===== config.mk =====
export PLATFORM = asap7
export DESIGN_NAME = decode_stage
export DESIGN_NICKNAME = d
export VERILOG_FILES = /design/src/rtl/rv_decode_pkg.sv /design/src/rtl/decode_stage_comb.sv /design/src/rtl/decode_stage.sv
export SDC_FILE = /design/constraint.sdc
export NUM_CORES = 1
export LEC_CHECK = 0
export BUFFER_PORTS_ARGS = -buffer_cell BUFx2_ASAP7_75t_R
export CAP_MARGIN = 20
export CORE_MARGIN = 1
export CORE_UTILIZATION = 50
export CORNER = WC
export DETAILED_ROUTE_END_ITERATION = 6
export PLACE_DENSITY_LB_ADDON = 0.1
export SLEW_MARGIN = 25
export SYNTH_ARGS = -nofsm -noshare
export SYNTH_HDL_FRONTEND = slang
export SYNTH_SLANG_ARGS = --single-unit

===== constraint.sdc =====
# times in ps, capacitances in fF
create_clock -name clk -period 540 [get_ports clk]
set_clock_uncertainty 20 [all_clocks]
set_input_delay 27 -clock clk [delete_from_list [all_inputs] [get_ports clk]]
set_output_delay 27 -clock clk [all_outputs]
set_load 10 [all_outputs]

===== src/rtl/rv_decode_pkg.sv =====
// Shared RV32I/M decode constants: opcodes, funct fields, op_bus bit positions
// and the instruction format enum.
package rv_decode_pkg;

    localparam logic [6:0] OPC_OP     = 7'b0110011;
    localparam logic [6:0] OPC_OPIMM  = 7'b0010011;
    localparam logic [6:0] OPC_LOAD   = 7'b0000011;
    localparam logic [6:0] OPC_JALR   = 7'b1100111;
    localparam logic [6:0] OPC_STORE  = 7'b0100011;
    localparam logic [6:0] OPC_BRANCH = 7'b1100011;
    localparam logic [6:0] OPC_LUI    = 7'b0110111;
    localparam logic [6:0] OPC_AUIPC  = 7'b0010111;
    localparam logic [6:0] OPC_JAL    = 7'b1101111;

    localparam logic [6:0] F7_BASE   = 7'h00;
    localparam logic [6:0] F7_ALT    = 7'h20;
    localparam logic [6:0] F7_MULDIV = 7'h01;

    localparam logic [2:0] F3_ADD = 3'd0, F3_SLL = 3'd1, F3_SLT = 3'd2, F3_SLTU = 3'd3;
    localparam logic [2:0] F3_XOR = 3'd4, F3_SR  = 3'd5, F3_OR  = 3'd6, F3_AND  = 3'd7;
    localparam logic [2:0] F3_B   = 3'd0, F3_H   = 3'd1, F3_W   = 3'd2, F3_BU   = 3'd4, F3_HU = 3'd5;
    localparam logic [2:0] F3_BEQ = 3'd0, F3_BNE = 3'd1, F3_BLT = 3'd4, F3_BGE  = 3'd5;
    localparam logic [2:0] F3_BLTU = 3'd6, F3_BGEU = 3'd7;

    localparam int OP_ADD = 0,  OP_SUB = 1,  OP_XOR = 2,  OP_OR = 3,  OP_AND = 4;
    localparam int OP_SLL = 5,  OP_SRL = 6,  OP_SRA = 7,  OP_SLT = 8, OP_SLTU = 9;
    localparam int OP_ADDI = 10, OP_XORI = 11, OP_ORI = 12, OP_ANDI = 13, OP_SLLI = 14;
    localparam int OP_SRLI = 15, OP_SRAI = 16, OP_SLTI = 17, OP_SLTIU = 18;
    localparam int OP_LB = 19, OP_LH = 20, OP_LW = 21, OP_LBU = 22, OP_LHU = 23;
    localparam int OP_SB = 24, OP_SH = 25, OP_SW = 26;
    localparam int OP_BEQ = 27, OP_BNE = 28, OP_BLT = 29, OP_BGE = 30, OP_BLTU = 31, OP_BGEU = 32;
    localparam int OP_JAL = 33, OP_JALR = 34, OP_LUI = 35, OP_AUIPC = 36;
    localparam int OP_MUL = 37;
    localparam int OP_BASE_W = 37;
    localparam int OP_ALL_W  = 45;

    typedef enum logic [2:0] {
        FMT_R, FMT_I, FMT_S, FMT_B, FMT_U, FMT_J, FMT_NONE
    } fmt_e;

endpackage


===== src/rtl/decode_stage_comb.sv =====
// Purely combinational instruction-to-fields decoder for RV32I with optional
// M extension.
module decode_comb
    import rv_decode_pkg::*;
#(
    parameter  int XLEN  = 32,
    parameter  int M_EXT = 0,
    localparam int OP_W  = OP_BASE_W + 8 * M_EXT
) (
    input  logic [31:0]     instr_i,
    output logic [4:0]      rd_o,
    output logic [4:0]      rs1_o,
    output logic [4:0]      rs2_o,
    output logic            rd_valid_o,
    output logic            rs1_valid_o,
    output logic            rs2_valid_o,
    output logic            imm_valid_o,
    output logic [XLEN-1:0] imm_o,
    output logic [OP_W-1:0] op_bus_o,
    output logic            illegal_o
);
    logic [6:0]             opc;
    logic [2:0]             f3;
    logic [6:0]             f7;
    fmt_e                   fmt;
    logic [OP_ALL_W-1:0]    op_all;
    logic signed [XLEN-1:0] imm_s;

    assign opc   = instr_i[6:0];
    assign f3    = instr_i[14:12];
    assign f7    = instr_i[31:25];
    assign rd_o  = instr_i[11:7];
    assign rs1_o = instr_i[19:15];
    assign rs2_o = instr_i[24:20];

    always_comb begin
        op_all = '0;
        fmt    = FMT_NONE;
        case (opc)
            OPC_OP: begin
                fmt = FMT_R;
                if (f7 == F7_BASE) begin
                    case (f3)
                        F3_ADD:  op_all[OP_ADD]  = 1'b1;
                        F3_SLL:  op_all[OP_SLL]  = 1'b1;
                        F3_SLT:  op_all[OP_SLT]  = 1'b1;
                        F3_SLTU: op_all[OP_SLTU] = 1'b1;
                        F3_XOR:  op_all[OP_XOR]  = 1'b1;
                        F3_SR:   op_all[OP_SRL]  = 1'b1;
                        F3_OR:   op_all[OP_OR]   = 1'b1;
                        F3_AND:  op_all[OP_AND]  = 1'b1;
                    endcase
                end else if (f7 == F7_ALT) begin
                    op_all[OP_SUB] = (f3 == F3_ADD);
                    op_all[OP_SRA] = (f3 == F3_SR);
                end else if (f7 == F7_MULDIV && M_EXT != 0) begin
                    // mul..remu occupy consecutive bits in funct3 order
                    op_all = OP_ALL_W'(1) << (OP_MUL + int'(f3));
                end
            end
            OPC_OPIMM: begin
                fmt = FMT_I;
                case (f3)
                    F3_ADD:  op_all[OP_ADDI]  = 1'b1;
                    F3_SLT:  op_all[OP_SLTI]  = 1'b1;
                    F3_SLTU: op_all[OP_SLTIU] = 1'b1;
                    F3_XOR:  op_all[OP_XORI]  = 1'b1;
                    F3_OR:   op_all[OP_ORI]   = 1'b1;
                    F3_AND:  op_all[OP_ANDI]  = 1'b1;
                    F3_SLL:  op_all[OP_SLLI]  = (f7 == F7_BASE);
                    F3_SR: begin
                        op_all[OP_SRLI] = (f7 == F7_BASE);
                        op_all[OP_SRAI] = (f7 == F7_ALT);
                    end
                endcase
            end
            OPC_LOAD: begin
                fmt = FMT_I;
                case (f3)
                    F3_B:    op_all[OP_LB]  = 1'b1;
                    F3_H:    op_all[OP_LH]  = 1'b1;
                    F3_W:    op_all[OP_LW]  = 1'b1;
                    F3_BU:   op_all[OP_LBU] = 1'b1;
                    F3_HU:   op_all[OP_LHU] = 1'b1;
                    default: ;
                endcase
            end
            OPC_JALR: begin
                fmt              = FMT_I;
                op_all[OP_JALR]  = (f3 == 3'd0);
            end
            OPC_STORE: begin
                fmt = FMT_S;
                case (f3)
                    F3_B:    op_all[OP_SB] = 1'b1;
                    F3_H:    op_all[OP_SH] = 1'b1;
                    F3_W:    op_all[OP_SW] = 1'b1;
                    default: ;
                endcase
            end
            OPC_BRANCH: begin
                fmt = FMT_B;
                case (f3)
                    F3_BEQ:  op_all[OP_BEQ]  = 1'b1;
                    F3_BNE:  op_all[OP_BNE]  = 1'b1;
                    F3_BLT:  op_all[OP_BLT]  = 1'b1;
                    F3_BGE:  op_all[OP_BGE]  = 1'b1;
                    F3_BLTU: op_all[OP_BLTU] = 1'b1;
                    F3_BGEU: op_all[OP_BGEU] = 1'b1;
                    default: ;
                endcase
            end
            OPC_LUI:   begin fmt = FMT_U; op_all[OP_LUI]   = 1'b1; end
            OPC_AUIPC: begin fmt = FMT_U; op_all[OP_AUIPC] = 1'b1; end
            OPC_JAL:   begin fmt = FMT_J; op_all[OP_JAL]   = 1'b1; end
            default: ;
        endcase
    end

    always_comb begin
        imm_s = '0;
        case (fmt)
            FMT_I:   imm_s = XLEN'($signed(instr_i[31:20]));
            FMT_S:   imm_s = XLEN'($signed({instr_i[31:25], instr_i[11:7]}));
            FMT_B:   imm_s = XLEN'($signed({instr_i[31], instr_i[7], instr_i[30:25],
                                            instr_i[11:8], 1'b0}));
            FMT_U:   imm_s = XLEN'($signed({instr_i[31:12], 12'b0}));
            FMT_J:   imm_s = XLEN'($signed({instr_i[31], instr_i[19:12], instr_i[20],
                                            instr_i[30:21], 1'b0}));
            default: imm_s = '0;
        endcase
    end

    assign imm_o     = imm_s;
    assign op_bus_o  = op_all[OP_W-1:0];
    assign illegal_o = ~|op_bus_o;

    // Register usage is suppressed for illegal words so nothing downstream reads or writes regs
    assign rd_valid_o  = !illegal_o && (fmt inside {FMT_R, FMT_I, FMT_U, FMT_J});
    assign rs1_valid_o = !illegal_o && (fmt inside {FMT_R, FMT_I, FMT_S, FMT_B});
    assign rs2_valid_o = !illegal_o && (fmt inside {FMT_R, FMT_S, FMT_B});
    assign imm_valid_o = (fmt != FMT_R) && (fmt != FMT_NONE);

    if (OP_W < OP_ALL_W) begin : g_trim
        logic unused_m_bits;
        assign unused_m_bits = |op_all[OP_ALL_W-1:OP_W];
    end

endmodule


===== src/rtl/decode_stage.sv =====
// Registered decode stage: decodes at the input, then holds results in an
// output register backed by one skid register for full-throughput backpressure.
module decode_stage
    import rv_decode_pkg::*;
#(
    parameter  int XLEN  = 32,
    parameter  int M_EXT = 0,
    localparam int OP_W  = OP_BASE_W + 8 * M_EXT
) (
    input  logic            clk,
    input  logic            rst_n,
    input  logic            flush,
    input  logic            in_valid,
    output logic            in_ready,
    input  logic [31:0]     in_instr,
    input  logic [XLEN-1:0] in_pc,
    output logic            out_valid,
    input  logic            out_ready,
    output logic [XLEN-1:0] out_pc,
    output logic [4:0]      rd,
    output logic [4:0]      rs1,
    output logic [4:0]      rs2,
    output logic            rd_valid,
    output logic            rs1_valid,
    output logic            rs2_valid,
    output logic            imm_valid,
    output logic [XLEN-1:0] imm,
    output logic [OP_W-1:0] op_bus,
    output logic            illegal
);
    typedef struct packed {
        logic [XLEN-1:0] pc;
        logic [4:0]      rd;
        logic [4:0]      rs1;
        logic [4:0]      rs2;
        logic            rd_valid;
        logic            rs1_valid;
        logic            rs2_valid;
        logic            imm_valid;
        logic [XLEN-1:0] imm;
        logic [OP_W-1:0] op_bus;
        logic            illegal;
    } entry_t;

    logic [4:0]      dec_rd, dec_rs1, dec_rs2;
    logic            dec_rdv, dec_rs1v, dec_rs2v, dec_immv, dec_ill;
    logic [XLEN-1:0] dec_imm;
    logic [OP_W-1:0] dec_op;
    entry_t          dec;

    entry_t out_q, out_d, skid_q, skid_d;
    logic   out_valid_q, out_valid_d, skid_valid_q, skid_valid_d;
    logic   push, pop;

    decode_comb #(.XLEN(XLEN), .M_EXT(M_EXT)) u_dec (
        .instr_i     (in_instr),
        .rd_o        (dec_rd),
        .rs1_o       (dec_rs1),
        .rs2_o       (dec_rs2),
        .rd_valid_o  (dec_rdv),
        .rs1_valid_o (dec_rs1v),
        .rs2_valid_o (dec_rs2v),
        .imm_valid_o (dec_immv),
        .imm_o       (dec_imm),
        .op_bus_o    (dec_op),
        .illegal_o   (dec_ill)
    );

    always_comb begin
        dec = '{pc: in_pc, rd: dec_rd, rs1: dec_rs1, rs2: dec_rs2,
                rd_valid: dec_rdv, rs1_valid: dec_rs1v, rs2_valid: dec_rs2v,
                imm_valid: dec_immv, imm: dec_imm, op_bus: dec_op, illegal: dec_ill};
    end

    // Ready comes only from the skid flag, keeping out_ready off the in_ready path
    assign in_ready = !skid_valid_q;
    assign push     = in_valid && in_ready;
    assign pop      = out_valid_q && out_ready;

    always_comb begin
        out_valid_d  = out_valid_q;
        skid_valid_d = skid_valid_q;
        out_d        = out_q;
        skid_d       = skid_q;
        if (flush) begin
            out_valid_d  = 1'b0;
            skid_valid_d = 1'b0;
        end else begin
            if (pop) begin
                out_valid_d  = skid_valid_q;
                skid_valid_d = 1'b0;
                if (skid_valid_q) out_d = skid_q;
            end
            if (push) begin
                if (!out_valid_q || pop) begin
                    out_d       = dec;
                    out_valid_d = 1'b1;
                end else begin
                    skid_d       = dec;
                    skid_valid_d = 1'b1;
                end
            end
        end
    end

    always_ff @(posedge clk) begin
        if (!rst_n) begin
            out_valid_q  <= 1'b0;
            skid_valid_q <= 1'b0;
            out_q        <= '0;
            skid_q       <= '0;
        end else begin
            out_valid_q  <= out_valid_d;
            skid_valid_q <= skid_valid_d;
            out_q        <= out_d;
            skid_q       <= skid_d;
        end
    end

    assign out_valid = out_valid_q;
    assign out_pc    = out_q.pc;
    assign rd        = out_q.rd;
    assign rs1       = out_q.rs1;
    assign rs2       = out_q.rs2;
    assign rd_valid  = out_q.rd_valid;
    assign rs1_valid = out_q.rs1_valid;
    assign rs2_valid = out_q.rs2_valid;
    assign imm_valid = out_q.imm_valid;
    assign imm       = out_q.imm;
    assign op_bus    = out_q.op_bus;
    assign illegal   = out_q.illegal;

endmodule

===== asap7_excerpts/config.mk =====
# From asap7/config.mk (excerpt)
# The design's config.mk overrides what is set with ?=.
export DONT_USE_CELLS          = *x1p*_ASAP7* *xp*_ASAP7*
export DONT_USE_CELLS          += SDF* ICG*
export IO_PLACER_H             ?= M4
export IO_PLACER_V             ?= M5
export MIN_ROUTING_LAYER       ?= M2
export MIN_CLK_ROUTING_LAYER   ?= M4
export MAX_ROUTING_LAYER       ?= M7

===== asap7_excerpts/tech.lef =====
# From asap7/lef/asap7_tech_1x_201209.lef (excerpt)
LAYER M1
  TYPE ROUTING ;
  DIRECTION VERTICAL ;
  PITCH 0.036 ;
  WIDTH 0.018 ;
END M1
LAYER M2
  TYPE ROUTING ;
  DIRECTION HORIZONTAL ;
  WIDTH 0.018 ;
  PITCH 0.045 0.036 ;
END M2
LAYER M3
  TYPE ROUTING ;
  DIRECTION VERTICAL ;
  PITCH 0.036 ;
  WIDTH 0.018 ;
END M3
LAYER M4
  TYPE ROUTING ;
  DIRECTION HORIZONTAL ;
  PITCH 0.048 ;
  WIDTH 0.024 ;
END M4
LAYER M5
  TYPE ROUTING ;
  DIRECTION VERTICAL ;
  PITCH 0.048 ;
  WIDTH 0.024 ;
END M5
LAYER M6
  TYPE ROUTING ;
  DIRECTION HORIZONTAL ;
  PITCH 0.064 ;
  WIDTH 0.032 ;
END M6
LAYER M7
  TYPE ROUTING ;
  DIRECTION VERTICAL ;
  PITCH 0.064 ;
  WIDTH 0.032 ;
  TYPE ROUTING ;
  DIRECTION VERTICAL ;
END M7
# From asap7/lef/asap7sc7p5t_28_R_1x_220121a.lef (excerpt)
SITE asap7sc7p5t
  CLASS CORE ;
  SIZE 0.054 BY 0.270 ;
END asap7sc7p5t

===== asap7_excerpts/setRC.tcl =====
# From asap7/setRC.tcl (excerpt)
# kohm/um and fF/um, for estimates until the routed wires are extracted.
set_layer_rc -layer M2 -resistance 4.62311E-02 -capacitance 1.84542E-01
set_layer_rc -layer M3 -resistance 3.63251E-02 -capacitance 1.53955E-01
set_layer_rc -layer M4 -resistance 2.03083E-02 -capacitance 1.89434E-01
set_layer_rc -layer M5 -resistance 1.93005E-02 -capacitance 1.71593E-01
set_layer_rc -layer M6 -resistance 1.18619E-02 -capacitance 1.76146E-01
set_layer_rc -layer M7 -resistance 1.25311E-02 -capacitance 1.47030E-01
set_wire_rc -signal -resistance 3.23151E-02 -capacitance 1.73323E-01
set_wire_rc -clock -resistance 5.13971E-02 -capacitance 1.44549E-01

===== asap7_excerpts/cells.lib =====
/* An excerpt, not the whole library; the values are those that the flow read. It holds, for a
   selection of cell families, the type with the most total area after synthesis of run 1. It also
   covers part of the worst setup path after layout of run 1. Delay tables are given for some arcs
   of that path. Further tables are examples, with their first few index points only. All files have
   the units and conditions of the first. Everything else is left out. */
/* asap7/lib/NLDM/asap7sc7p5t_INVBUF_RVT_SS_nldm_220122.lib.gz */
library (asap7sc7p5t_INVBUF_RVT_SS_nldm_211120) {
  delay_model : table_lookup;
  capacitive_load_unit (1,ff);
  leakage_power_unit : "1pW";
  time_unit : "1ps";
  voltage_unit : "1V";
  nom_temperature : 100;
  nom_voltage : 0.63;
  operating_conditions (PVT_0P63V_100C) {
    process : 1;
    temperature : 100;
    voltage : 0.63;
  }
  lu_table_template (delay_template_7x7_x1) {
    variable_1 : input_net_transition;
    variable_2 : total_output_net_capacitance;
  }
  cell (BUFx2_ASAP7_75t_R) {
    area : 0.0729;
    leakage_power () {
      value : 1885.9;
    }
    pin (Y) {
      direction : output;
      function : "A";
      timing () {
        related_pin : "A";
        timing_sense : positive_unate;
        timing_type : combinational;
        cell_rise (delay_template_7x7_x1) {
          index_1 ("5, 10, 20, 40, 80, 160, 320");
          index_2 ("1.44, 2.88, 5.76, 11.52, 23.04, 46.08, 92.16");
          values ( \
            "24.4071, 29.7048, 39.3654, 58.0474, 95.0163, 168.819, 316.285", \
            "26.3042, 31.6256, 41.1868, 59.9505, 96.839, 170.67, 318.201", \
            "29.897, 35.1704, 44.8399, 63.53, 100.531, 174.337, 321.807", \
            "36.702, 41.9959, 51.6744, 70.2806, 107.291, 181.112, 328.579", \
            "46.8935, 52.3365, 62.1418, 80.8792, 117.768, 191.583, 339.081", \
            "60.9308, 66.7068, 76.5867, 95.437, 132.318, 205.994, 353.48", \
            "79.8397, 86.3696, 96.8407, 115.442, 152.355, 226.391, 373.977" \
          );
        }
      }
    }
    pin (A) {
      direction : input;
      capacitance : 0.5065;
    }
  }
}
/* asap7/lib/NLDM/asap7sc7p5t_OA_RVT_SS_nldm_211120.lib.gz */
library (asap7sc7p5t_OA_RVT_SS_nldm_211120) {
  power_lut_template (power_template_7x7_x1) {
    variable_1 : input_transition_time;
    variable_2 : total_output_net_capacitance;
  }
  cell (OA211x2_ASAP7_75t_R) {
    area : 0.11664;
    leakage_power () {
      value : 2244.72;
    }
    pin (Y) {
      direction : output;
      function : "(A1 * B * C) + (A2 * B * C)";
      internal_power () {
        related_pin : "C";
        when : "(!A1 * A2 * B)";
        rise_power (power_template_7x7_x1) {
          index_1 ("5, 10");
          index_2 ("1.44, 2.88");
          values ( \
            "0.144204, 0.147983", \
            "0.143526, 0.147316" \
          );
        }
      }
    }
    pin (A1) {
      direction : input;
      capacitance : 0.452518;
    }
    pin (A2) {
      direction : input;
      capacitance : 0.481403;
    }
    pin (B) {
      direction : input;
      capacitance : 0.364942;
    }
    pin (C) {
      direction : input;
      capacitance : 0.375156;
    }
  }
}
/* asap7/lib/NLDM/asap7sc7p5t_SEQ_RVT_SS_nldm_220123.lib */
library (asap7sc7p5t_SEQ_RVT_SS_nldm_220123) {
  lu_table_template (delay_template_7x7) {
    variable_1 : input_net_transition;
    variable_2 : total_output_net_capacitance;
  }
  power_lut_template (passive_power_template_7x1) {
    variable_1 : input_transition_time;
  }
  cell (DFFHQNx1_ASAP7_75t_R) {
    area : 0.2916;
    leakage_power () {
      value : 3148.24;
    }
    pin (QN) {
      direction : output;
      function : "IQN";
    }
    pin (CLK) {
      direction : input;
      capacitance : 0.446638;
      internal_power () {
        when : "(!D * !QN)";
        fall_power (passive_power_template_7x1) {
          index_1 ("5, 10");
          values ( \
            "0.451302, 0.449199" \
          );
        }
      }
    }
    pin (D) {
      direction : input;
      capacitance : 0.524726;
    }
    ff (IQN,IQNN) {
      clocked_on : "CLK";
      next_state : "!D";
    }
  }
  cell (DFFHQNx2_ASAP7_75t_R) {
    area : 0.30618;
    pin (QN) {
      direction : output;
      function : "IQN";
      timing () {
        related_pin : "CLK";
        timing_sense : non_unate;
        timing_type : rising_edge;
        cell_rise (delay_template_7x7) {
          index_1 ("5, 10, 20, 40, 80, 160, 320");
          index_2 ("1.44, 2.88, 5.76, 11.52, 23.04, 46.08, 92.16");
          values ( \
            "78.6896, 87.5683, 101.587, 124.244, 163.483, 238.068, 385.693", \
            "80.509, 89.3779, 103.4, 126.055, 165.297, 239.879, 387.504", \
            "84.1702, 93.0629, 107.081, 129.742, 168.996, 243.565, 391.19", \
            "90.9783, 99.8561, 113.881, 136.535, 175.774, 250.363, 397.988", \
            "101.407, 110.293, 124.314, 146.972, 186.205, 260.792, 408.424", \
            "116.182, 125.067, 139.105, 161.771, 201.016, 275.582, 423.209", \
            "136.863, 145.749, 159.786, 182.452, 221.697, 296.338, 443.947" \
          );
        }
      }
    }
    pin (CLK) {
      direction : input;
      capacitance : 0.44817;
    }
    pin (D) {
      direction : input;
      capacitance : 0.52508;
    }
    ff (IQN,IQNN) {
      clocked_on : "CLK";
      next_state : "!D";
    }
  }
}
/* asap7/lib/NLDM/asap7sc7p5t_SIMPLE_RVT_SS_nldm_211120.lib.gz */
library (asap7sc7p5t_SIMPLE_RVT_SS_nldm_211120) {
  lu_table_template (delay_template_7x7_x1) {
    variable_1 : input_net_transition;
    variable_2 : total_output_net_capacitance;
  }
  cell (AND2x2_ASAP7_75t_R) {
    area : 0.08748;
    pin (Y) {
      direction : output;
      function : "(A * B)";
      timing () {
        related_pin : "A";
        timing_sense : positive_unate;
        timing_type : combinational;
        cell_rise (delay_template_7x7_x1) {
          index_1 ("5, 10, 20, 40, 80, 160, 320");
          index_2 ("1.44, 2.88, 5.76, 11.52, 23.04, 46.08, 92.16");
          values ( \
            "28.3316, 34.0124, 44.018, 62.8871, 99.9702, 173.82, 321.398", \
            "29.7593, 35.4373, 45.4499, 64.3206, 101.411, 175.287, 322.839", \
            "32.3821, 38.0424, 48.0519, 66.9258, 104.02, 177.899, 325.455", \
            "37.2507, 42.8406, 52.8431, 71.8235, 108.918, 182.801, 330.359", \
            "44.7784, 50.621, 60.8046, 79.8156, 116.901, 190.783, 338.347", \
            "55.4536, 61.563, 71.9783, 91.0546, 128.687, 202.33, 349.725", \
            "69.5772, 76.2501, 87.1494, 106.332, 143.554, 217.55, 365.145" \
          );
        }
      }
    }
    pin (A) {
      direction : input;
      capacitance : 0.447496;
    }
    pin (B) {
      direction : input;
      capacitance : 0.490388;
    }
  }
  cell (NAND2x1_ASAP7_75t_R) {
    area : 0.08748;
    leakage_power () {
      value : 1019.9;
    }
    pin (Y) {
      direction : output;
      function : "(!A) + (!B)";
    }
    pin (A) {
      direction : input;
      capacitance : 0.924899;
    }
    pin (B) {
      direction : input;
      capacitance : 0.924444;
    }
  }
}

The excerpt's cells in the synthesized netlist of run 1
- cells by type (cell type ; count ; total area (um^2)):
    DFFHQNx1 ; 244 ; 71.150
    OA211x2 ; 176 ; 20.529
    BUFx2 ; 263 ; 19.173
    NAND2x1 ; 114 ; 9.973
    AND2x2 ; 30 ; 2.624
    types not in the excerpt (29) ; 629 ; 56.075
    all cells ; 1456 ; 179.524

Worst setup path after layout of run 1, arc by arc
Extracted parasitics: loads include the wires, and delays are computed at the effective capacitance, not at the whole load.
- kind: register to register
- launch clock arrival: 152.0 ps
- arc by arc (cell type ; timing arc ; transitions ; input wire delay (ps) ; input slew (ps) ; fanout ; load capacitance (fF) ; cell delay (ps) ; arrival at the output (ps)):
    DFFHQNx2 ; CLK to QN ; rise to rise ; 0.0 ; 23.9 ; 4 ; 2.49 ; 91.9 ; 243.9
    AND2x2 ; A to Y ; rise to rise ; 0.3 ; 41.6 ; 4 ; 3.01 ; 43.5 ; 287.7
    OA21x2 ; B to Y ; rise to rise ; 0.2 ; 29.8 ; 3 ; 2.32 ; 41.2 ; 329.1
    BUFx6f ; A to Y ; rise to rise ; 0.1 ; 26.4 ; 58 ; 44.04 ; 63.6 ; 392.8
    BUFx3 ; A to Y ; rise to rise ; 22.3 ; 139.3 ; 17 ; 13.05 ; 79.7 ; 494.7
    NAND2x1 ; B to Y ; rise to fall ; 1.2 ; 73.0 ; 1 ; 0.54 ; 20.0 ; 515.9
    OA211x2 ; C to Y ; fall to fall ; 0.0 ; 22.6 ; 1 ; 0.87 ; 58.7 ; 574.6
    AOI211x1 ; B to Y ; fall to rise ; 0.1 ; 21.1 ; 1 ; 0.67 ; 22.5 ; 597.2
    BUFx2 ; A to Y ; rise to rise ; 0.1 ; 49.9 ; 1 ; 0.66 ; 36.3 ; 633.6
- arrival time: 633.6 ps
- data required time: 651.0 ps
- setup slack: 17.4 ps

==> flow_summary.ini, run 1 <==
[status]
status = finished, final reports clean

[power_and_ir_drop]
leakage_uw = 2.81
total_power_uw = 973
vdd_drop_max_uv = 1650
power_density_mw_per_mm2 = 4620

[sta]
setup_ws_ps = 17.4
rsz0062_at_grt = false
period_share_pct = 96.8
slew_headroom_pct = 43.9
tns_ps = 0
setup_viol = 0
whs_ps = 3.74
min_period_ps = 523
fmax_mhz = 1910
worst_slew_pin_slew_ps = 179
slew_viol_final = 0
final_hold_viol_count = 0

[logic_synthesis]
yosys.area.top_type = DFFHQNx1
synth_top_area_share_pct = 39.6
ys_ff_latch = 244
synth_area_leaders = DFFHQNx1 40%, OA211x2 11%, BUFx2 11%, NAND2x1 5.6%, AO21x1 5.3%
netlist_area_um2 = 180
netlist_instances = 1456
ys_warn_count = 1
ys_seq_area_share_pct = 39.6
syn_avg_cell_area_um2 = 0.123
synth_cell_types = 34
synth_nets = 1525

[hold_path]
min_path_type = input port to flip-flop
hold_end = rs1[0]$_SDFFE_PN0N_
hold_depth = 7
min-delay-start = in_instr[15]

[floorplan]
rows = 69
core_um2 = 352
ios = 192
start_util_pct = 51.0
die_x_um = 20.9
fp.dieArea_um2 = 439
die_y_um = 20.9

[drt]
first_iter_violations = 380
dr.pass1.iters = 5
wl_per_cell_um = 2.24
via_per_inst = 7.31
ant_nets = 0
wl_m2_mm = 1.64
drcViolationCount = 0
vias = 13900
routed_wl_mm = 4.26
wl_m3_mm = 2.06
wl_m4_um = 406

[setup_path]
crit_required_ps = 651
worst_r2r_endpoint = out_pc[30]$_SDFFE_PN0N_
cp-end-kind = flip-flop
cp_max_fo = 58
r2r_slack_ps = 17
worstSetupStartpointType = flip-flop
worstRegToRegCells = 8
r2r_start = skid_valid_q$_SDFF_PP0_
cp.arrival_ps = 634
crit_type = flip-flop to flip-flop

[layout]
nets = 1812
final_common_cell = BUFx2
post-route-util_pct = 59.9
area_delta_synth_final_pct = 17.5
layout.cells.most_common_list = 512 x BUFx2, 243 x DFFHQNx1, 208 x INVx1, 176 x OA211x2, 114 x NAND2x1
fillers = 1867
drive_above_1_share_pct = 47.8
num_antenna_cells = 0

[clocking]
cts.root.buffer_cell = BUFx4
cts_setup_buffers = 0
clk_pin_slew_ps = 24
cts_tree = built
cts_made_buffers = 31
clk_path_buf_depth = 3
clock_sinks = 244
htreeDepth = 1
cts_hold_buf = 295
clk_latency_ps = 155

[global_route]
grt_max_degree = 66
grt_pass1_wl_mm = 6.65
gr-usage-all-layers_pct = 11.5
grt_pass1_vias = 13110
grt_overflow_total = 0

[flow_run]
cap_violations = 0

[placement]
place.gp.congestion = 0.548
numPortBuffers = 191
hpwl_mm = 2.62
pre_cts_slack_ps = 56.4
power breakdown:
group | leakage (uW) | total [uW] | switching [uW] | internal (uW)
combinational | 2.04 | 181 | 112 | 67.8
sequential | 0.638 | 451 | 8.15 | 442
clock | 0.130 | 341 | 151 | 189
total | 2.81 | 973 | 271 | 699
worst max-delay path, stage by stage (launching register included):
cell      delay (ps)
DFFHQNx2          92
AND2x2            44
OA21x2            41
BUFx6f            64
BUFx3             80
NAND2x1           20
OA211x2           59
AOI211x1          23
BUFx2             36
metrics by stage:
step | cells | area (um2)
6_report | 1902 | 211
5_1_grt | 1902 | 211
4_1_cts | 1898 | 210
3_5_place_dp | 1549 | 181
3_3_place_gp | 1549 | 181
2_1_floorplan | 1456 | 180
synthesized netlist by cell type (all sizes together):
| library cell | count |
|---|---|
| NOR3 | 1 |
| OA21 | 29 |
| AND4 | 12 |
| AO32 | 13 |
| OR3 | 20 |
| OA211 | 176 |
| NAND2 | 114 |
| OR5 | 5 |
| AOI211 | 24 |
| AND3 | 58 |
| INV | 213 |
| BUF | 271 |
| AOI221 | 28 |
| OR4 | 7 |
| OR2 | 8 |
| AOI21 | 5 |
| AND2 | 30 |
| DFFHQN | 244 |
| AO22 | 31 |
| AO221 | 20 |
| OA31 | 2 |
| AND5 | 7 |
| NOR2 | 26 |
| AO33 | 1 |
| AO21 | 108 |
| OAI21 | 3 |
layout make-up:
| type | count | area [um2] | share of cell area [%] |
|---|---|---|---|
| Inverter | 213 | 9.40 | 4.46 |
| Clock inverter | 2 | 0.175 | 0.0830 |
| Clock buffer | 52 | 7.17 | 3.40 |
| Multi-Input combinational cell | 728 | 79.2 | 37.5 |
| Tap cell | 138 | 4.02 | 1.91 |
| Timing Repair Buffer | 525 | 39.8 | 18.9 |
| Sequential cell | 244 | 71.2 | 33.8 |
worst max-delay path by stage:
| stage | startpoint | endpoint | slack (ps) |
|---|---|---|---|
| after global routing | skid_valid_q$_SDFF_PP0_ | out_pc[28]$_SDFFE_PN0N_ | 3 |
| after CTS | skid_valid_q$_SDFF_PP0_ | skid_q[74]$_SDFFE_PN0P_ | 27 |
| final | skid_valid_q$_SDFF_PP0_ | out_pc[30]$_SDFFE_PN0N_ | 17 |
| after detailed placement | skid_valid_q$_SDFF_PP0_ | skid_q[27]$_SDFFE_PN0P_ | 56 |
| after global placement | skid_valid_q$_SDFF_PP0_ | skid_q[27]$_SDFFE_PN0P_ | 62 |
| after floorplan | skid_valid_q$_SDFF_PP0_ | op_bus[33]$_SDFFE_PN0N_ | 3 |
cells by family (layout without fill, tap and decap cells):
| family | count (synthesis) | after routing | share of synthesized area (%) |
|---|---|---|---|
| flops | 244 | 244 | 39.6 |
| compound gates | 440 | 440 | 29.4 |
| buf+inv | 484 | 792 | 16.3 |
| simple gates | 288 | 288 | 14.6 |
sequential cells by signal, summed over array words and instances, names as in the netlist:
register / count
skid_q: 121
op_bus: 37
imm: 32
out_pc: 32
rd: 5
rs1: 5
rs2: 5
illegal: 1
imm_valid: 1
out_valid: 1
rd_valid: 1
rs1_valid: 1
rs2_valid: 1
skid_valid_q: 1
layer usage:
| metal | share of wire, % | global-route usage, % | vias up |
|---|---|---|---|
| M4 | 9.5 | 2.45 | 165 |
| M3 | 48 | 23.7 | 870 |
| M1 | - | - | 5428 |
| M6 | 0 | 0 | 0 |
| M2 | 39 | 26.9 | 7437 |
| M7 | 0 | 0 | - |
| M5 | 3.5 | 2.65 | 0 |
Power figures use the tool's default switching activity.
==> inputs of run 2 (changes only) <==
Settings changed: CORE_MARGIN 1 to 1.5.
==> run 2 against run 1 <==
Net effect:
- clock power grew 1%
- highest routed layer unchanged
- largest cell class unchanged
- first-iteration DRC count shrank 25%
- largest power group unchanged
- hold slack gained 2.2 ps
==> flow_summary.ini, run 2 (synthesis gave the netlist of run 1 again) <==
[drt]
ant_nets = 0
wl_per_cell_um = 2.36
wl_m4_um = 391
dr.pass1.iters = 4
via_per_inst = 7.39
drcViolationCount = 0
wl_m2_mm = 1.76
routed_wl_mm = 4.42
wl_m3_mm = 2.13
vias = 13856
first_iter_violations = 285

[sta]
rsz0062_at_grt = false
slew_viol_final = 0
final_hold_viol_count = 0
worst_slew_pin_slew_ps = 155
whs_ps = 5.92
slew_headroom_pct = 51.6
period_share_pct = 97.0
fmax_mhz = 1910
setup_viol = 0
tns_ps = 0
min_period_ps = 524
setup_ws_ps = 16.4

[clocking]
cts.root.buffer_cell = BUFx4
post_cts_resized = 0
clk_latency_ps = 149
cts_made_buffers = 31
clk_path_buf_depth = 3
clock_sinks = 244
clk_pin_slew_ps = 24
htreeDepth = 1
cts_tree = built

[placement]
place.gp.congestion = 0.562
pre_cts_slack_ps = 48.3
numPortBuffers = 191
hpwl_mm = 2.82
dp.cells = 1557

[setup_path]
crit_required_ps = 647
slowest_stage = BUFx5
worstPathCellList = AND2x2 -> OA21x2 -> BUFx6f -> BUFx5 -> NAND2x1 -> OA211x2 -> AOI211x1 -> BUFx2
cp.arrival_ps = 630
cp-end-kind = flip-flop
cp_slowest_stage_delay_ps = 97
cp_max_fo = 48
crit_type = flip-flop to flip-flop
worstSetupStartpointType = flip-flop

[layout]
area_delta_synth_final_pct = 16.4
fillers = 1913
largest_register = skid_q
nets = 1784
layout.cells.most_common_list = 479 x BUFx2, 243 x DFFHQNx1, 208 x INVx1, 176 x OA211x2, 114 x NAND2x1
drive_above_1_share_pct = 47.0
final_common_cell = BUFx2
largest_reg_flops = 121
multi_input_area_um2 = 79.2
seqCellArea_um2 = 71.2
num_antenna_cells = 0
final-instance-count-excl-fill = 1874

[power_and_ir_drop]
power_density_mw_per_mm2 = 4670
leakage_uw = 2.78
vdd_drop_max_uv = 1480

[floorplan]
ios = 192
die_x_um = 21.9
start_util_pct = 51.0
core_um2 = 352
fp.dieArea_um2 = 482
rows = 69
die_y_um = 21.9

[status]
status = finished, final reports clean

[global_route]
grt_max_degree = 56
grtUsagem4_pct = 2.81
top_usage_layer = M2
m2_usage_pct = 25.3
grt_overflow_total = 0
gr-usage-all-layers_pct = 10.7
grtUsagem3_pct = 21.5
grt_pass1_wl_mm = 6.81
grt_pass1_vias = 12727

[hold_path]
min_path_type = input port to flip-flop

[flow_run]
cap_violations = 0
[run 2: final cells by class]
type | instances | share of cell area [%]
multi-input combinational | 728 | 37.9
sequential | 244 | 34.1
timing repair buffer | 497 | 18.0
inverter | 213 | 4.50
clock buffer | 54 | 3.59
tap | 138 | 1.93
[run 2: path summary, 6_finish.rpt]
| path | slack [ps] | depth (start not counted) | end | from |
|---|---|---|---|---|
| setup reg to reg | 16 | 8 | rs1[4]$_SDFFE_PN0N_ | skid_valid_q$_SDFF_PP0_ |
| setup / recovery | 16 | 8 | rs1[4]$_SDFFE_PN0N_ | skid_valid_q$_SDFF_PP0_ |
| hold reg to reg | 66 | 1 | out_pc[13]$_SDFFE_PN0N_ | out_pc[13]$_SDFFE_PN0N_ |
| hold / removal | 6 | 5 | skid_q[65]$_SDFFE_PN0P_ | in_instr[27] |
[run 2: routing by layer]
layer / vias up / part of all wire [%]
M7: - / 0
M1: 5372 / -
M4: 153 / 8.8
M2: 7562 / 40
M6: 0 / 0
M5: 0 / 3.2
M3: 769 / 48
[run 2: metrics by stage]
step / instance area [um2] / util (%) / total power, uW
global placement: 182 / 51.7 / 621
CTS: 208 / 59.0 / 977
detailed placement: 182 / 51.8 / 622
global route: 209 / 59.3 / 1000
floorplan: 180 / - / 593
finish: 209 / 59.3 / 975
[run 2: timing repair]
action,in CTS,in global routing
hold buffers,247,16
hold endpoints to repair,196,16
setup buffers,0,0
endpoints found under the setup margin,0,0
[run 2: power by group]
group / total, uW / leakage, uW / internal, uW / switching (uW)
Clock: 346 / 0.133 / 195 / 151
Sequential: 451 / 0.638 / 442 / 8.14
Combinational: 178 / 2.01 / 65.2 / 111
[run 2: critical path: cells and delay by family, from the launching register on]
kind / cells / cell delay (ps)
AO/OA/AOI/OAI: 3 / 122
buffers and inverters: 3 / 188
flip-flops: 1 / 92
AND/OR/NAND/NOR: 2 / 67
==> inputs of run 3 (changes only) <==
Settings changed: REMOVE_ABC_BUFFERS set to 1.
==> run 3 against run 2 <==
Net effect:
- cell area is 0.31% lower
- highest routed layer unchanged
- clock power is 1% lower
- wire length is 1.3% lower
- largest power group unchanged
- global-route usage is 0.15 points lower
- maximum frequency is 0.72% higher
- register-to-register slack better by 4 ps
- final cell count is 0.48% lower
- core utilization is 0.18 points lower
- setup slack better by 3.8 ps
==> flow_summary.ini, run 3 (synthesis gave the netlist of run 1 again) <==
[status]
status = finished, final reports clean

[clocking]
cts.root.buffer_cell = BUFx4
cts_tree = built
clk_pin_slew_ps = 23
htreeDepth = 1
cts_setup_buffers = 0
clk_path_buf_depth = 3
clk_latency_ps = 148
clock_sinks = 244
cts_made_buffers = 31

[sta]
tns_ps = 0
min_period_ps = 520
period_share_pct = 96.3
fmax_mhz = 1920
slew_viol_final = 0
final_hold_viol_count = 0
setup_ws_ps = 20.2
setup_viol = 0
slew_headroom_pct = 41.7
rsz0062_at_grt = false
worst_slew_pin_slew_ps = 187

[layout]
nets = 1776
largest_register = skid_q
final_common_cell = BUFx2
area_delta_synth_final_pct = 16.0
num_antenna_cells = 0
post-route-util_pct = 59.2
layout.cells.most_common_list = 475 x BUFx2, 244 x DFFHQNx1, 208 x INVx1, 176 x OA211x2, 114 x NAND2x1
drive_above_1_share_pct = 46.7
largest_reg_flops = 121

[floorplan]
ios = 192
fp.dieArea_um2 = 482
die_x_um = 21.9
rows = 69
start_util_pct = 51.0
core_um2 = 352
die_y_um = 21.9

[global_route]
grt_max_degree = 66
grtUsagem4_pct = 2.39
gr-usage-all-layers_pct = 10.5
grt_overflow_total = 0
top_usage_layer = M2
grtUsagem3_pct = 21.6
grt_pass1_vias = 12602
m2_usage_pct = 24.8
grt_pass1_wl_mm = 6.73

[placement]
numPortBuffers = 191
place.gp.congestion = 0.559
pre_cts_slack_ps = 45.5
hpwl_mm = 2.72

[drt]
drcViolationCount = 0
first_iter_violations = 360
routed_wl_mm = 4.36
via_per_inst = 7.36
wl_per_cell_um = 2.34
vias = 13733
ant_nets = 0
dr.pass1.iters = 4

[setup_path]
crit_required_ps = 658
worstSetupStartpointType = flip-flop
cp.arrival_ps = 638
cp-end-kind = flip-flop
crit_type = flip-flop to flip-flop
cp_max_fo = 46

[hold_path]
min_path_type = input port to flip-flop

[power_and_ir_drop]
vdd_drop_max_uv = 1560
leakage_uw = 2.76
power_density_mw_per_mm2 = 4650

[flow_run]
cap_violations = 0
## run 3: path summary, 6_finish.rpt
kind | from | endpoint | slack (ps) | depth (start not counted)
worst min-delay path | rst_n | op_bus[5]$_SDFFE_PN0N_ | 4 | 4
worst max register to register | skid_valid_q$_SDFF_PP0_ | skid_q[94]$_SDFFE_PN0P_ | 20 | 8
worst max-delay path | skid_valid_q$_SDFF_PP0_ | skid_q[94]$_SDFFE_PN0P_ | 20 | 8
worst min register to register | rd[2]$_SDFFE_PN0N_ | rd[2]$_SDFFE_PN0N_ | 65 | 1
## run 3: layout make-up
cell class,instances,area [um2]
multi-input cells,728,79.2
well taps,138,4.02
repair buffers,489,37.2
clock buffers,52,7.30
flip-flops and latches,244,71.2
fillers,1936,144
clock inverters,1,0.0729
inverters,213,9.40
## run 3: per-stage QoR
step / area, um2 / power [uW] / cells / hold WS, ps
5_1_grt: 208 / 997 / 1865 / 0.0844
3_3_place_gp: 182 / 620 / 1550 / 64.3
2_1_floorplan: 160 / 583 / 1185 / 11.2
3_5_place_dp: 182 / 621 / 1552 / 64.7
6_report: 208 / 969 / 1865 / 4.46
4_1_cts: 208 / 973 / 1859 / 0.0411
## run 3: timing repair
item	in CTS	in global routing
hold buffers	254	6
gates resized for setup	0	1
endpoints found under the hold margin	221	6
endpoints found under the setup margin	0	1
## run 3: power breakdown
group	total, uW	switching, uW	internal, uW
sequential	451	8.21	442
combinational	178	110	65.3
clock	341	148	193
## run 3: per-layer routing
| metal | routed length (um) | share of wire, % | vias up |
|---|---|---|---|
| M1 | - | - | 5355 |
| M2 | 1740 | 40 | 7408 |
| M3 | 2100 | 48 | 813 |
| M4 | 364 | 8.3 | 157 |
| M5 | 152 | 3.5 | 0 |
| M6 | 0 | 0 | 0 |
| M7 | 0 | 0 | - |
## run 3: worst max-delay path: stages, from the launching register on
cell and delay (ps):
DFFHQNx1 94, AND2x2 56, BUFx2 53, NAND2x1 39, BUFx6f 46, BUFx6f 64
NAND2x1 23, OA211x2 58, BUFx2 31
